`config.mk`:
```
export PLATFORM = asap7
export DESIGN_NAME = coeff_mem_arbiter_flat
export DESIGN_NICKNAME = d
export VERILOG_FILES = /design/src/rtl/dilithium_mem_pkg.sv /design/src/rtl/coeff_mem_arbiter_if.sv /design/src/rtl/rr_pick.sv /design/src/rtl/coeff_mem_arbiter.sv /design/src/flat_wrapper.sv
export SDC_FILE = /design/constraint.sdc
export NUM_CORES = 1
export LEC_CHECK = 0
export BUFFER_PORTS_ARGS = -buffer_cell BUFx2_ASAP7_75t_R
export CAP_MARGIN = 20
export CELL_PAD_IN_SITES_DETAIL_PLACEMENT = 0
export CELL_PAD_IN_SITES_GLOBAL_PLACEMENT = 1
export CORE_UTILIZATION = 25
export CORNER = TC
export DETAILED_ROUTE_END_ITERATION = 8
export MAX_ROUTING_LAYER = M5
export PLACE_DENSITY = 0.9
export SYNTH_ARGS = -nofsm -noshare
export SYNTH_HDL_FRONTEND = slang
export SYNTH_SLANG_ARGS = --single-unit
```
`constraint.sdc`:
```
# times in ps, capacitances in fF
create_clock -name clk -period 420 [get_ports clk]
set_input_delay 42 -clock clk [delete_from_list [all_inputs] [get_ports clk]]
set_output_delay 42 -clock clk [all_outputs]
set_load 5 [all_outputs]
```
`src/rtl/dilithium_mem_pkg.sv`:
```
// Shared constants for the coefficient SRAM arbiter: SRAM geometry, requester IDs
// and the arbiter FSM state encoding.
package dilithium_mem_pkg;

  localparam int MEM_AW = 16;
  localparam int MEM_DW = 24;

  localparam int REQ_EXPANDA = 0;
  localparam int REQ_NTT     = 1;
  localparam int REQ_HOST    = 2;

  typedef enum logic {
    ARB_IDLE   = 1'b0,
    ARB_LOCKED = 1'b1
  } arb_state_e;

endpackage

```
`src/rtl/coeff_mem_arbiter_if.sv`:
```
// Requester-side bundle of the coefficient SRAM arbiter: packed per-requester
// request/address/data in, one-hot grant and read-valid plus shared read data out.
interface coeff_mem_arbiter_if
  import dilithium_mem_pkg::*;
#(
  parameter int NREQ = 3,
  parameter int AW   = MEM_AW,
  parameter int DW   = MEM_DW
);
  logic [NREQ-1:0]    req;
  logic [NREQ-1:0]    lock;
  logic [NREQ-1:0]    we;
  logic [NREQ*AW-1:0] addr;
  logic [NREQ*DW-1:0] wdata;
  logic [NREQ-1:0]    gnt;
  logic [NREQ-1:0]    rvalid;
  logic [DW-1:0]      rdata;

  modport master (
    output req, lock, we, addr, wdata,
    input  gnt, rvalid, rdata
  );

  modport slave (
    input  req, lock, we, addr, wdata,
    output gnt, rvalid, rdata
  );
endinterface

```
`src/rtl/rr_pick.sv`:
```
// Combinational round-robin picker: first asserted request at or after i_ptr,
// wrapping modulo N; returns one-hot, index and an any-request flag.
module rr_pick #(
  parameter int N  = 3,
  parameter int IW = (N > 1) ? $clog2(N) : 1
) (
  input  logic [N-1:0]  i_req,
  input  logic [IW-1:0] i_ptr,
  output logic [N-1:0]  o_onehot,
  output logic [IW-1:0] o_idx,
  output logic          o_any
);

  int w_j;

  always_comb begin
    o_onehot = '0;
    o_idx    = '0;
    o_any    = 1'b0;
    w_j      = 0;
    for (int i = 0; i < N; i++) begin
      w_j = int'(i_ptr) + i;
      if (w_j >= N) w_j = w_j - N;
      if (!o_any && i_req[w_j]) begin
        o_any         = 1'b1;
        o_idx         = IW'(w_j);
        o_onehot[w_j] = 1'b1;
      end
    end
  end

endmodule

```
`src/rtl/coeff_mem_arbiter.sv`:
```
// Round-robin arbiter with burst lock sharing the single-port coefficient SRAM.
// Optional per-requester wait-cycle counters are built when MEM_ARB_STATS_EN is defined.
module coeff_mem_arbiter
  import dilithium_mem_pkg::*;
#(
  parameter int NREQ      = 3,
  parameter int AW        = MEM_AW,
  parameter int DW        = MEM_DW,
  parameter int MAX_BURST = 16
) (
  input  logic          clk,
  input  logic          rst,
  coeff_mem_arbiter_if.slave arb,
  output logic [AW-1:0] o_mem_A,
  output logic [DW-1:0] o_mem_D,
  output logic          o_mem_WEB,
  output logic          o_mem_CEB,
  input  logic [DW-1:0] i_mem_Q,
`ifdef MEM_ARB_STATS_EN
  input  logic          i_stat_clr,
  input  logic [2:0]    i_stat_sel,
  output logic [15:0]   o_stat_out,
`endif
  output logic          o_busy
);

  localparam int IW = (NREQ > 1) ? $clog2(NREQ) : 1;
  localparam int BW = $clog2(MAX_BURST + 1);

  arb_state_e      r_state, w_state_nxt;
  logic [IW-1:0]   r_owner, w_owner_nxt;
  logic [IW-1:0]   r_rr_ptr, w_rr_ptr_nxt;
  logic [BW-1:0]   r_burst_cnt, w_burst_nxt;
  logic [NREQ-1:0] r_rvalid;

  logic [NREQ-1:0] w_gnt;
  logic [IW-1:0]   w_gidx;
  logic            w_gany;
  logic            w_hold;
  logic            w_issue;
  logic [IW-1:0]   w_pick_ptr;
  logic [NREQ-1:0] w_pick_oh;
  logic [IW-1:0]   w_pick_idx;
  logic            w_pick_any;

  function automatic logic [IW-1:0] wrap_inc(input logic [IW-1:0] v);
    if (int'(v) >= NREQ - 1) return '0;
    return v + 1'b1;
  endfunction

  assign w_hold = (r_state == ARB_LOCKED) && arb.req[r_owner] && arb.lock[r_owner] &&
                  (r_burst_cnt < BW'(MAX_BURST));

  // Leaving a burst re-arbitrates in the same cycle from the slot after the owner
  assign w_pick_ptr = (r_state == ARB_LOCKED) ? wrap_inc(r_owner) : r_rr_ptr;

  rr_pick #(.N(NREQ), .IW(IW)) u_pick (
    .i_req    (arb.req),
    .i_ptr    (w_pick_ptr),
    .o_onehot (w_pick_oh),
    .o_idx    (w_pick_idx),
    .o_any    (w_pick_any)
  );

  always_comb begin
    w_state_nxt  = r_state;
    w_owner_nxt  = r_owner;
    w_rr_ptr_nxt = r_rr_ptr;
    w_burst_nxt  = r_burst_cnt;
    w_gnt        = '0;
    w_gidx       = r_owner;
    w_gany       = 1'b0;
    if (w_hold) begin
      w_gnt[r_owner] = 1'b1;
      w_gany         = 1'b1;
      w_burst_nxt    = r_burst_cnt + 1'b1;
    end else begin
      w_state_nxt  = ARB_IDLE;
      w_rr_ptr_nxt = w_pick_ptr;
      w_burst_nxt  = '0;
      if (w_pick_any) begin
        w_gnt  = w_pick_oh;
        w_gidx = w_pick_idx;
        w_gany = 1'b1;
        if (arb.lock[w_pick_idx]) begin
          w_state_nxt = ARB_LOCKED;
          w_owner_nxt = w_pick_idx;
          w_burst_nxt = BW'(1);
        end else begin
          w_rr_ptr_nxt = wrap_inc(w_pick_idx);
        end
      end
    end
  end

  always_ff @(posedge clk) begin
    if (rst) begin
      r_state     <= ARB_IDLE;
      r_owner     <= '0;
      r_rr_ptr    <= '0;
      r_burst_cnt <= '0;
      r_rvalid    <= '0;
    end else begin
      r_state     <= w_state_nxt;
      r_owner     <= w_owner_nxt;
      r_rr_ptr    <= w_rr_ptr_nxt;
      r_burst_cnt <= w_burst_nxt;
      r_rvalid    <= arb.gnt & ~arb.we;
    end
  end

  // Grants and read-valid are masked while reset is held so an aborted read never reports
  assign w_issue    = w_gany & ~rst;
  assign arb.gnt    = rst ? '0 : w_gnt;
  assign arb.rvalid = r_rvalid & {NREQ{~rst}};
  assign arb.rdata  = i_mem_Q;

  assign o_mem_CEB = ~w_issue;
  assign o_mem_WEB = w_issue ? ~arb.we[w_gidx] : 1'b1;
  assign o_mem_A   = w_issue ? arb.addr[w_gidx*AW +: AW] : '0;
  assign o_mem_D   = w_issue ? arb.wdata[w_gidx*DW +: DW] : '0;
  assign o_busy    = (r_state == ARB_LOCKED) || (|arb.req);

`ifdef MEM_ARB_STATS_EN
  logic [15:0] r_stat_cnt [NREQ];
  logic [15:0] r_stat_out;
  logic [15:0] w_stat_mux;

  always_comb begin
    w_stat_mux = '0;
    for (int k = 0; k < NREQ; k++) begin
      if (int'(i_stat_sel) == k) w_stat_mux = r_stat_cnt[k];
    end
  end

  always_ff @(posedge clk) begin
    if (rst || i_stat_clr) begin
      for (int k = 0; k < NREQ; k++) r_stat_cnt[k] <= '0;
      r_stat_out <= '0;
    end else begin
      for (int k = 0; k < NREQ; k++) begin
        if (arb.req[k] && !arb.gnt[k] && (r_stat_cnt[k] != 16'hFFFF))
          r_stat_cnt[k] <= r_stat_cnt[k] + 16'd1;
      end
      r_stat_out <= w_stat_mux;
    end
  end

  assign o_stat_out = r_stat_out;
`endif

endmodule

```
`src/flat_wrapper.sv`:
```
// flat-port wrapper written by rule: the top's interface ports become plain ports
module coeff_mem_arbiter_flat import dilithium_mem_pkg::*;
#(
  parameter int NREQ      = 3,
  parameter int AW        = MEM_AW,
  parameter int DW        = MEM_DW,
  parameter int MAX_BURST = 16
)
  (clk, rst, o_mem_A, o_mem_D, o_mem_WEB, o_mem_CEB, i_mem_Q, o_busy, arb_req, arb_lock, arb_we, arb_addr, arb_wdata, arb_gnt, arb_rvalid, arb_rdata);
  coeff_mem_arbiter_if #(.NREQ(NREQ), .AW(AW), .DW(DW)) arb_i ();
  input  logic clk;
  input  logic rst;
  output logic [AW-1:0] o_mem_A;
  output logic [DW-1:0] o_mem_D;
  output logic o_mem_WEB;
  output logic o_mem_CEB;
  input  logic [DW-1:0] i_mem_Q;
  output logic o_busy;
  input wire logic [$bits(arb_i.req)-1:0] arb_req;
  input wire logic [$bits(arb_i.lock)-1:0] arb_lock;
  input wire logic [$bits(arb_i.we)-1:0] arb_we;
  input wire logic [$bits(arb_i.addr)-1:0] arb_addr;
  input wire logic [$bits(arb_i.wdata)-1:0] arb_wdata;
  output wire logic [$bits(arb_i.gnt)-1:0] arb_gnt;
  output wire logic [$bits(arb_i.rvalid)-1:0] arb_rvalid;
  output wire logic [$bits(arb_i.rdata)-1:0] arb_rdata;
  assign arb_i.req = arb_req;
  assign arb_i.lock = arb_lock;
  assign arb_i.we = arb_we;
  assign arb_i.addr = arb_addr;
  assign arb_i.wdata = arb_wdata;
  assign arb_gnt = arb_i.gnt;
  assign arb_rvalid = arb_i.rvalid;
  assign arb_rdata = arb_i.rdata;
  coeff_mem_arbiter #(.NREQ(NREQ), .AW(AW), .DW(DW), .MAX_BURST(MAX_BURST)) u_core (.clk(clk), .rst(rst), .arb(arb_i), .o_mem_A(o_mem_A), .o_mem_D(o_mem_D), .o_mem_WEB(o_mem_WEB), .o_mem_CEB(o_mem_CEB), .i_mem_Q(i_mem_Q), .o_busy(o_busy));
endmodule
```
==> results of run 1 <==
worst max-delay path by stage:
stage | startpoint | endpoint | cells after the start
6_report | u_core.r_owner[0] | o_mem_D[22] | 9
5_1_grt | u_core.r_owner[0] | o_mem_D[16] | 9
4_1_cts | u_core.r_owner[0] | o_mem_D[18] | 9
3_5_place_dp | u_core.r_owner[0] | o_mem_D[14] | 9
3_3_place_gp | u_core.r_owner[0] | o_mem_D[10] | 9
2_1_floorplan | u_core.r_state | o_mem_A[9] | 8
state kept, by name, indices dropped and copies added (netlist names):
name                count
u_core.r_burst_cnt      5
u_core.r_rvalid         3
u_core.r_owner          2
u_core.r_rr_ptr         2
u_core.r_state          1
cell usage after synthesis, drive strengths merged, types with 2 or more instances:
cell	number
OR2	4
AOI21	5
OR4	2
AND3	11
OA21	2
BUF	49
XOR2	2
AO221	2
AO21	52
NOR2	6
NAND2	10
OAI21	2
AND2	54
OR3	4
AO32	40
DFFHQN	13
OA211	6
INV	14
logic make-up after synthesis:
| family | after synthesis |
|---|---|
| XOR/XNOR | 2 |
| flip-flops | 13 |
| AND/OR/NAND/NOR | 93 |
| AO/OA/AOI/OAI | 116 |
| buffers and inverters | 63 |
report_power, final:
part           total, mW  switching (mW)  internal [mW]
sequential        0.0463         0.00375         0.0425
combinational      0.243           0.112          0.130
clock             0.0273          0.0121         0.0152
total              0.316           0.128          0.188
routing by layer:
metal	vias to the layer above	track usage
M4	153	0.0215
M1	1361	-
M2	1766	0.152
M7	-	-
M5	0	0.0467
M6	0	-
M3	310	0.149
layout make-up:
type,count,area (µm²),share of cell area
Inverter,14,0.671,0.0138
Tap cell,80,2.33,0.0479
Timing Repair Buffer,208,19.2,0.395
Sequential cell,13,3.82,0.0785
Clock buffer,4,0.379,0.00779
Multi-Input combinational cell,211,22.2,0.457
critical path, delay by kind of cell (launching register included):
| kind | cells | cell delay (ps) |
|---|---|---|
| AND/OR/NAND/NOR | 2 | 44 |
| buffers and inverters | 3 | 78 |
| AO/OA/AOI/OAI | 4 | 152 |
| flip-flops | 1 | 72 |
timing repair:
action	in CTS	in global routing
gates resized for setup	106	45
pin swaps	3	37
setup buffers	8	6
hold endpoints to repair	0	0
endpoints found under the setup margin	42	41
cloned	1	3
per-stage QoR:
| stage | setup TNS (ps) | instances |
|---|---|---|
| 5_1_grt | -1011 | 530 |
| 3_5_place_dp | 0 | 509 |
| 4_1_cts | -722 | 522 |
| 3_3_place_gp | 0 | 509 |
| 2_1_floorplan | 0 | 287 |
| 6_report | -693 | 530 |
==> metrics list, run 1 <==
* Syn Nets: 442
- Reg-to-reg setup timing slack: 96 ps
- For this design the ratio of total power to cell area is 6500 nW/µm².
* Synthesis-to-layout area growth: 60.0%
- Synthesized flop and latch total: 13
- Overall routed net length: 1160 µm
- Number of global-route vias before repair: 3447
* Launching point of the worst reg2reg path: u_core.r_owner[0]
- Clock H-tree levels: 1
- In the post-route analysis, the smallest setup slack over all paths is -20.9 ps.
* Main combinational cell family by area after synthesis: compound AO/OA/AOI/OAI gates
- After technology mapping, the gate count stands at 287.
* Leakage power of the design: 51.7 nW
* Clock sink count: 13
- Detailed routing placed a total of 145 µm of wire on M4.
- For this block, wires on M2 add up to 368 µm.
- By startpoint and endpoint, the worst setup path is classified as reg -> out.
- For the finished layout, the period the worst path requires is 441 ps.
* Share of the synthesized netlist area taken by xor and xnor gates: 0.0106
* Post-synthesis sequential area ratio: 0.125
* Post-synthesis simple-gate area fraction: 0.278
- Across every metal layer, demand over resource in global routing totals 0.0983.
* DRC violations left: 0
* Fraction of registers with async set or reset after synthesis: 0
- After global routing the overflow that remains totals 0.
- Share of layout cells above drive strength 1: 0.731
- The count of pins over their slew limit came to 0.
* Max_slew headroom: 0.651
- Distinct cell type count of the synthesized netlist: 33
* Root buffer cell: BUFx4_ASAP7_75t_R
- The worst register-to-register path ends at u_core.r_rvalid[0].
- For this run, the number of Yosys warnings is 1.
- The count of nets left with antenna violations once routing finished came out at 0.
- Detailed placement ended at an HPWL of 867 µm.
* Violated checks: negative setup slack
- M3 routed WL: 529 µm
- The final number of hold-violating endpoints is 0.
* Type of origin of the critical path: flop
- The first global-routing pass estimated 1690 µm of wire.
- At the worst endpoint, the required time is 378 ps.
- Entering global routing, the biggest net connects 44 pins.
- Maximum net fanout on the critical path: 7
* Number of fill cells: 596
- The number of cells on the worst reg-to-reg path is 8.
* Number of diodes added for antenna fixing: 0
* Uppermost layer routed: M5
- Dividing the final minimum period by the clock period gives 1.05.
* Die height: 13.0 µm
* Cell-by-cell listing of the critical path: BUFx3, OR4x1, OA211x2, OA211x2, NAND2x1, OA211x2, BUFx4f, AO32x2, BUFx6f
- Final Hold Slack: 17.9 ps
* I/O pin cnt: 228
* Setup Slack @ Placement: 9.27 ps
- TritonCTS built the clock tree.
* Total standard cell area after synthesis: 30.4 µm²
- Fmax: 2270 MHz
* Hold buffer count at cts: 0
- Number of setup violations in the final report: 41
* Buffer levels on the longest clock path: 2
* Number of search-and-repair iterations in the first detailed-routing pass: 4
- Top post-synthesis cells by area: AO32x2_ASAP7_75t_R, AND2x2_ASAP7_75t_R, AO21x1_ASAP7_75t_R
* Library cell appearing most often on the critical path: OA211x2_ASAP7_75t_R
- After routing the design area is 48.7 µm².
- CTS Buf Count: 3
- The region available for standard cell placement spans 118 µm².
- Placer's final routability congestion estimate: 0.550
* Mean number of vias per cell: 6.77
* Portion of synthesized cell area occupied by the leading cell type: 0.168
- The worst hold path terminates at u_core.r_rvalid[1].
* Hold Path Stages: 3
- Sort of element at the end of the critical path: primary output
- Across all layers, the routed design uses 3590 vias.
- At the pin with the least slew margin, the transition time is 112 ps.
- At the end of the flow, the number of nets in the layout was 606.
- Setup repair after global routing could not meet its margin everywhere.
* Area enclosed by the die boundary: 170 µm²
- Most area-hungry cell type in the Yosys netlist: AO32x2_ASAP7_75t_R
- In the layout the commonest cells are BUFx2_ASAP7_75t_R, AO21x1_ASAP7_75t_R, BUFx6f_ASAP7_75t_R, AND2x2_ASAP7_75t_R, AO32x2_ASAP7_75t_R.
- The fraction of the mapped netlist area in compound gates came to 0.429.
- Min-Delay Path Class: in -> reg
- At the end of the flow the core is filled with cells to 0.411.
- In the synthesized netlist the dominant register cell turns out to be DFFHQNx1_ASAP7_75t_R.
- For the worst setup path, the data arrival time is 399 ps.
- After clock tree synthesis, the clock-pin slew on the worst setup and hold paths is 18 ps.
* Most common library cell in the layout ignoring fill and taps: BUFx2_ASAP7_75t_R
- The largest individual stage delay along the critical path comes from the cell DFFHQNx2_ASAP7_75t_R.
- For this configuration, the core starts out at a cell density of 0.257.
- Run status: complete, but fails checks
- After detailed routing, the average wire length per cell comes to 2.20 µm.
* Synthesized area per cell: 0.106 µm²
- Of the total synthesized cell area, the portion taken by full adders, half adders and majority gates is 0.
- Summing all placed instances gives a cell area of 42.9 µm².
* Startpoint of the tightest hold check path: arb_we[1]
- The largest single stage delay on the critical path is 72 ps.
- After the first detailed-routing iteration, the DRC count stood at 106.
- The initialized floorplan defines 40 standard-cell rows.
- The clock arrives with 2.13 ps of skew.
- Number of max-cap violations: 0
* Post-route total power: 0.316 mW
- Chip width: 13.0 µm
- Quantity of I/O buffers inserted on ports: 179
* Worst VDD drop: 1.69 mV
- For the worst-skew pair, the clock arrives at the later sink with an insertion delay of 49 ps.
No activity file was read; power rests on OpenSTA's default activity.
==> inputs of run 2 (changes only) <==
CTS_BUF_LIST = BUFx8_ASAP7_75t_R   (was not set)
==> run 2 against run 1 <==
Against the previous run: the flow still finishes with violations (negative setup slack); largest power group unchanged; critical path type unchanged; final cell count is the same; fmax rose by 1.6%; first-iteration DRC count down 29%; final area up 0.36%; worst hold slack gained 6.9 ps; clock power rose by 37%; worst setup slack better by 7.1 ps; total power up 3.2%.
==> metrics list, run 2 (synthesis gave the netlist of run 1 again) <==
- Run status: complete, but fails checks
- The final reports fail on negative setup slack.
- Worst Reg2Reg Path Length in Cells: 8
* Most common library cell in the layout ignoring fill and taps: BUFx2_ASAP7_75t_R
* Slowest library cell on the worst path: DFFHQNx2_ASAP7_75t_R
- First-pass GRT wire length: 1700 µm
- Number of diodes added for antenna fixing: 0
- The die is 13.0 µm tall.
* Number of max-cap violations: 0
* Area enclosed by the die boundary: 170 µm²
* Final Skew: 1.28 ps
- Clock sink count: 13
- The finished cells cover 48.8 µm².
- Mean number of vias per cell: 6.78
- For this run, the slowest stage of the critical path takes 70 ps.
* Sort of element at the end of the critical path: primary output
* Multi-input logic area: 22.2 µm²
- By startpoint and endpoint, the worst setup path is classified as reg -> out.
- In the layout the commonest cells are BUFx2_ASAP7_75t_R, AO21x1_ASAP7_75t_R, BUFx6f_ASAP7_75t_R, AND2x2_ASAP7_75t_R, AO32x2_ASAP7_75t_R.
- Of all nets on the critical path, the largest fanout is 31.
- Setup Total Neg Slack: -394 ps
- Setup repair after global routing could not meet its margin everywhere.
- Quantity of I/O buffers inserted on ports: 179
* Post-detailed-route count of antenna-violating nets: 0
- Leakage power of the design: 52.0 nW
* Worst Slack Setup Final: -13.8 ps
- The final number of hold-violating endpoints is 0.
- Overall fraction of global-route tracks in use: 0.0986
* Wire length on M4: 143 µm
- Arrival time worst endpoint: 392 ps
* Max reg flops: 5
* I/O pin cnt: 228
- After the last flow step, the layout net total stands at 606.
- After detailed routing, the average wire length per cell comes to 2.19 µm.
- Rows: 40
* CTS Buf Count: 3
* Worst-margin pin slew: 111 ps
- Share of layout cells above drive strength 1: 0.727
- Detailed routing inserted a total of 3591 vias.
- After detailed routing, the wire length on M2 is 371 µm.
- Cell depth of the worst setup path: 8
- TritonCTS clock tree: built
- First-iteration detailed-routing DRC count: 75
- Walking the worst path, the cells encountered are BUFx3, OR4x1, OA211x2, OA211x2, AO21x1, BUFx6f, AO32x2, BUFx6f.
- Broken down by cell family, the worst path's largest delay share belongs to compound AO/OA/AOI/OAI gates.
* Min-Delay Path Class: in -> reg
- CTS placed an instance of BUFx8_ASAP7_75t_R at the clock tree root.
* Number of global-route vias before repair: 3445
* Buffers and inverters on the worst path: 3
- The smallest clock period supported by the final layout is computed as 434 ps.
* HPWL reported at the end of detailed placement: 867 µm
* Number of setup violations in the final report: 40
* Top register by number of flip-flops: u_core.r_burst_cnt
* Final Hold Slack: 24.7 ps
- Overall routed net length: 1160 µm
- Dividing the final minimum period by the clock period gives 1.03.
- Data required time at the worst endpoint: 378 ps
- The worst-case IR drop observed on VDD is 1.89 mV.
- Area used by sequential logic in the layout: 3.82 µm²
- Summed over all layers, the global routing overflow is 0.
* Fmax: 2310 MHz
* Number of search-and-repair iterations in the first detailed-routing pass: 4
- After detailed placement, the total cell area comes to 42.9 µm².
- Number of fill cells: 594
- The area growth from synthesis to layout is 60.6%.
- Largest net degree at the start of global routing: 44
* Top Registers: u_core.r_burst_cnt: 5 flops, u_core.r_rvalid: 3 flops
- STA classifies the critical path startpoint as a flop.
* Placer's final routability congestion estimate: 0.550
* Number of max-slew violations in the final report: 0
- Power spread over the standard cell area amounts to 6680 nW/µm².
- The initial utilization of the core area, before any placement, comes to 0.257.
- In this run the horizontal extent of the chip is 13.0 µm.
- M3 routed WL: 523 µm
* Clock slew at the register clock pins of the worst setup and hold paths: 13 ps
- Hold Path Stages: 3
* Clock H-tree levels: 1
* Clock latency of the later-clocked register in the worst-skew pair: 43 ps
- Headroom to the max-slew limit came out at 0.653.
- DRC violations left: 0
* Buffer levels on the longest clock path: 2
- Placeable Area: 118 µm²
run 2: metal layers:
layer,up-vias,global-route usage,part of all wire
M7,-,-,0
M4,161,0.0230,0.12
M3,307,0.149,0.45
M5,0,0.0467,0.11
M1,1361,-,-
M6,0,-,0
M2,1762,0.153,0.32
run 2: where the power goes:
| part | switching, mW | leakage, nW | internal [mW] |
|---|---|---|---|
| logic | 0.112 | 48.3 | 0.130 |
| clock network | 0.0128 | 0.742 | 0.0246 |
| registers | 0.00375 | 3.00 | 0.0428 |
run 2: through the flow:
| step | worst slack [ps] | power (mW) | util | cells |
|---|---|---|---|---|
| 2_1_floorplan | 56.6 | 0.203 | - | 287 |
| 3_3_place_gp | 11.2 | 0.242 | 0.362 | 509 |
| 3_5_place_dp | 9.27 | 0.243 | 0.362 | 509 |
| 4_1_cts | -14.4 | 0.309 | 0.394 | 522 |
| 5_1_grt | -20.3 | 0.337 | 0.412 | 530 |
| 6_report | -13.8 | 0.326 | 0.412 | 530 |
run 2: worst register-to-register path: stages (launching register included):
cell and delay, ps:
DFFHQNx2_ASAP7_75t_R 70, BUFx3_ASAP7_75t_R 29, OR4x1_ASAP7_75t_R 32, OA211x2_ASAP7_75t_R 38, OA211x2_ASAP7_75t_R 37, BUFx3_ASAP7_75t_R 24
OR4x1_ASAP7_75t_R 40, AOI21x1_ASAP7_75t_R 17, AND2x2_ASAP7_75t_R 24
run 2: cell type report:
type,instances,share of cell area
Clock buffer,3,0.0107
Clock inverter,1,0.000896
Inverter,14,0.0137
Multi-Input combinational cell,211,0.455
Sequential cell,13,0.0782
Tap cell,80,0.0478
Timing Repair Buffer,208,0.394
run 2: repair_timing:
item,4_1_cts,5_1_grt
gates resized for setup,104,46
setup buffers,8,6
cloned,1,3
endpoints found under the setup margin,41,41
pin swaps,3,37
hold buffers,0,0
run 2: final timing paths:
path	start	slack (ps)	to
worst max-delay path	u_core.r_owner[0]	-14	o_mem_D[11]
worst min-delay path	arb_we[1]	25	u_core.r_rvalid[1]
worst max register to register	u_core.r_owner[0]	98	u_core.r_rvalid[0]
worst min register to register	u_core.r_burst_cnt[3]	66	u_core.r_burst_cnt[3]
==> inputs of run 3 (changes only) <==
CORE_UTILIZATION = 24   (was 25)
PLACE_DENSITY = 0.87   (was 0.9)
==> run 3 against run 2 <==
Against the previous run: die area increased by 3.5%; utilization down 2.3 points; critical path type unchanged; the flow still finishes with violations (negative setup slack); wire length up 1.6%; first-iteration DRC count increased by 51%; via count is 0.70% lower; global-route usage up 0.19 points; clock-buffer cell count is the same.
==> metrics list, run 3 (synthesis gave the netlist of run 1 again) <==
- The clock reaches the later pin of the worst-skew pair after 43 ps.
- STA classifies the critical path endpoint as a primary output.
* Worst Reg2Reg Path Length in Cells: 9
- The tool flagged a number of max-cap violations equal to 0.
- Root buffer cell: BUFx8_ASAP7_75t_R
* Mean number of vias per cell: 6.78
- For this design the total switching power over the nets is 0.127 mW.
* Commonest non-fill, non-tap cells in the layout: BUFx2_ASAP7_75t_R, AND2x2_ASAP7_75t_R, AO21x1_ASAP7_75t_R, BUFx6f_ASAP7_75t_R, AO32x2_ASAP7_75t_R
* Number of search-and-repair iterations in the first detailed-routing pass: 4
* Worst Setup Path Type: reg -> out
- Broken down by cell family, the worst path's largest delay share belongs to compound AO/OA/AOI/OAI gates.
* Area enclosed by the die boundary: 176 µm²
- Starting Density: 0.246
- For this run the aggregate overflow at the end of global routing stands at 0.
- Type of origin of the critical path: flop
- Detailed placement ended at an HPWL of 907 µm.
- Wires add up to 1180 µm.
* Placement-stage cell area: 42.9 µm²
- Quantity of I/O buffers inserted on ports: 179
- Min Tclk post-route: 441 ps
- Violated checks: negative setup slack
* Vias after detailed routing: 3566
- Leakage power of the design: 51.2 nW
* Final period utilization: 1.05
* DRC violations left: 0
- Data on the critical path arrives at its endpoint at 399 ps.
- Final Skew: 1.09 ps
* Buffers and inverters on the worst path: 3
- Clock sink count: 13
- Switching fraction of total power: 0.393
- Data required time at the worst endpoint: 378 ps
* Hold Path Stages: 3
- In this run the number of H-tree levels came out at 1.
- Row generation in the floorplan step produced 41 rows.
* Routed M2 length: 407 µm
- Worst hold endpoint: u_core.r_rvalid[1]
* Setup repair after global routing missed its margin: true
- Worst Slack Setup Final: -21.4 ps
* Worst VDD drop: 2.95 mV
* Nets: 600
- Number of diodes added for antenna fixing: 0
* Maximum net fanout on the critical path: 41
* Min-Delay Path Class: in -> reg
- Final hold vios: 0
- Clock share of power: 0.115
* Buffer levels on the longest clock path: 2
- Slowest library cell on the worst path: DFFHQNx2_ASAP7_75t_R
- Post-route total power: 0.322 mW
* Max reg flops: 5
* Number of fill cells: 620
- Of the total power, combinational logic draws 0.741.
* Chip width: 13.3 µm
- Internal power comes to 0.196 mW.
* Number of setup violations in the final report: 40
- The detail route stage leaves a number of antenna-violating nets equal to 0.
- Worst-margin pin slew: 109 ps
- The multi-input combinational cells in the finished layout cover a total of 21.9 µm².
- TritonCTS built the clock tree.
* Beginning of the critical path: u_core.r_owner[0]
- OpenSTA, run right after detailed placement, puts the worst setup slack at 21.3 ps.
- Critical path's largest stage delay: 68 ps
* Run status: complete, but fails checks
* Placer's final routability congestion estimate: 0.598
- First-pass GRT wire length: 1800 µm
* First-iteration detailed-routing DRC count: 113
- The count of pins over their slew limit was 0.
- I/O pin cnt: 228
* Reg-to-reg setup timing slack: 88 ps
- For this run, the total global-route usage over all layers was measured as 0.100.
* Cell-by-cell listing of the critical path: BUFx6f, OR4x1, OA211x2, OA211x2, NAND2x1, OA211x2, BUFx12f, AO32x2, BUFx6f
- Placeable Area: 124 µm²
- Dividing total power by cell area gives a power density of 6680 nW/µm².
* Share of total power in sequential cells: 0.144
- Wire segments on M4 add up to 149 µm in the final route.
- Final cell area excluding filler cells: 48.2 µm²
- The worst register-to-register path begins at u_core.r_owner[0].
- Clock slew at the register clock pins of the worst setup and hold paths: 12 ps
- Counting stages on the worst path, the most repeated cell is OA211x2_ASAP7_75t_R.
* Average wire per cell in the routed design: 2.25 µm
- Most common library cell in the layout ignoring fill and taps: BUFx2_ASAP7_75t_R
- In the final layout, the registers with the most flip-flops are u_core.r_burst_cnt: 5 flops, u_core.r_rvalid: 3 flops.
* Max_slew headroom: 0.661
* Crit Reg-Reg Endpoint: u_core.r_rvalid[0]
- From synthesis to final layout, the design area changed by 58.7%.
- Fmax: 2270 MHz
- The via count of the first global-routing pass is 3508.
- Hold buffer count at cts: 0
* CTS Buf Count: 3
- Share of layout cells above drive strength 1: 0.725
- The sequential cells in the finished layout cover a total of 3.82 µm².
* M3 routed WL: 523 µm
* Startpoint of the tightest hold check path: arb_we[1]
- Largest net degree at the start of global routing: 44
* Die height: 13.3 µm
* Top register by number of flip-flops: u_core.r_burst_cnt
-- run 3: cell types whose count changed in the layout (fill, tap and decap cells not counted) --
cell | before | now
AND2x4_ASAP7_75t_R | 8 | 3
AO21x1_ASAP7_75t_R | 52 | 51
BUFx6f_ASAP7_75t_R | 48 | 45
BUFx4f_ASAP7_75t_R | 2 | 1
AO21x2_ASAP7_75t_R | 0 | 1
BUFx3_ASAP7_75t_R | 19 | 16
BUFx12f_ASAP7_75t_R | 1 | 3
BUFx2_ASAP7_75t_R | 138 | 137
AND2x2_ASAP7_75t_R | 46 | 51
-- run 3: metal layers --
metal / GRT usage / share of wire
M2: 0.166 / 0.34
M3: 0.144 / 0.44
M4: 0.0326 / 0.13
M5: 0.0366 / 0.085
M6: - / 0
M7: - / 0
-- run 3: per-stage QoR --
| step | hold slack [ps] | std cells | setup TNS (ps) | util |
|---|---|---|---|---|
| final | 23.7 | 526 | -461 | 0.390 |
| after detailed placement | 65.3 | 511 | 0 | 0.346 |
| after CTS | 23.2 | 525 | -89.4 | 0.387 |
| after global routing | 23.6 | 526 | -552 | 0.390 |
| after global placement | 65.2 | 511 | 0 | 0.346 |
| after floorplan | 48.2 | 287 | 0 | - |
-- run 3: layout make-up --
class,instances,area share
Clock buffer,3,0.0109
Timing Repair Buffer,202,0.391
Inverter,14,0.0139
Multi-Input combinational cell,211,0.455
Clock inverter,1,0.000907
Sequential cell,13,0.0792
Tap cell,82,0.0496
-- run 3: how the worst max path moves through the flow --
stage,slack [ps],depth (start not counted),endpoint
after global placement,23,9,o_mem_A[11]
after detailed placement,21,9,o_mem_D[3]
final,-21,9,o_mem_D[23]
after global routing,-16,9,o_mem_D[17]
after CTS,-4,9,o_mem_A[5]
after floorplan,57,8,o_mem_A[9]
-- run 3: power groups by stage --
stage | registers (mW) | clock network (mW) | logic (mW)
final | 0.0465 | 0.0370 | 0.239
after global routing | 0.0467 | 0.0389 | 0.247
after CTS | 0.0464 | 0.0376 | 0.236
after detailed placement | 0.0477 | 0 | 0.195
after global placement | 0.0476 | 0 | 0.194
after floorplan | 0.0465 | 0 | 0.157
-- run 3: timing repair --
action                                  CTS  global route
pin swaps                                 6            21
endpoints found under the setup margin   42            42
setup buffers                             9             1
gates resized for setup                 139             6
cloned                                    1             0
-- run 3: worst min-delay path, cell delays in order --
cell and delay (ps):
BUFx2_ASAP7_75t_R 16, INVx1_ASAP7_75t_R 7, AND3x1_ASAP7_75t_R 14
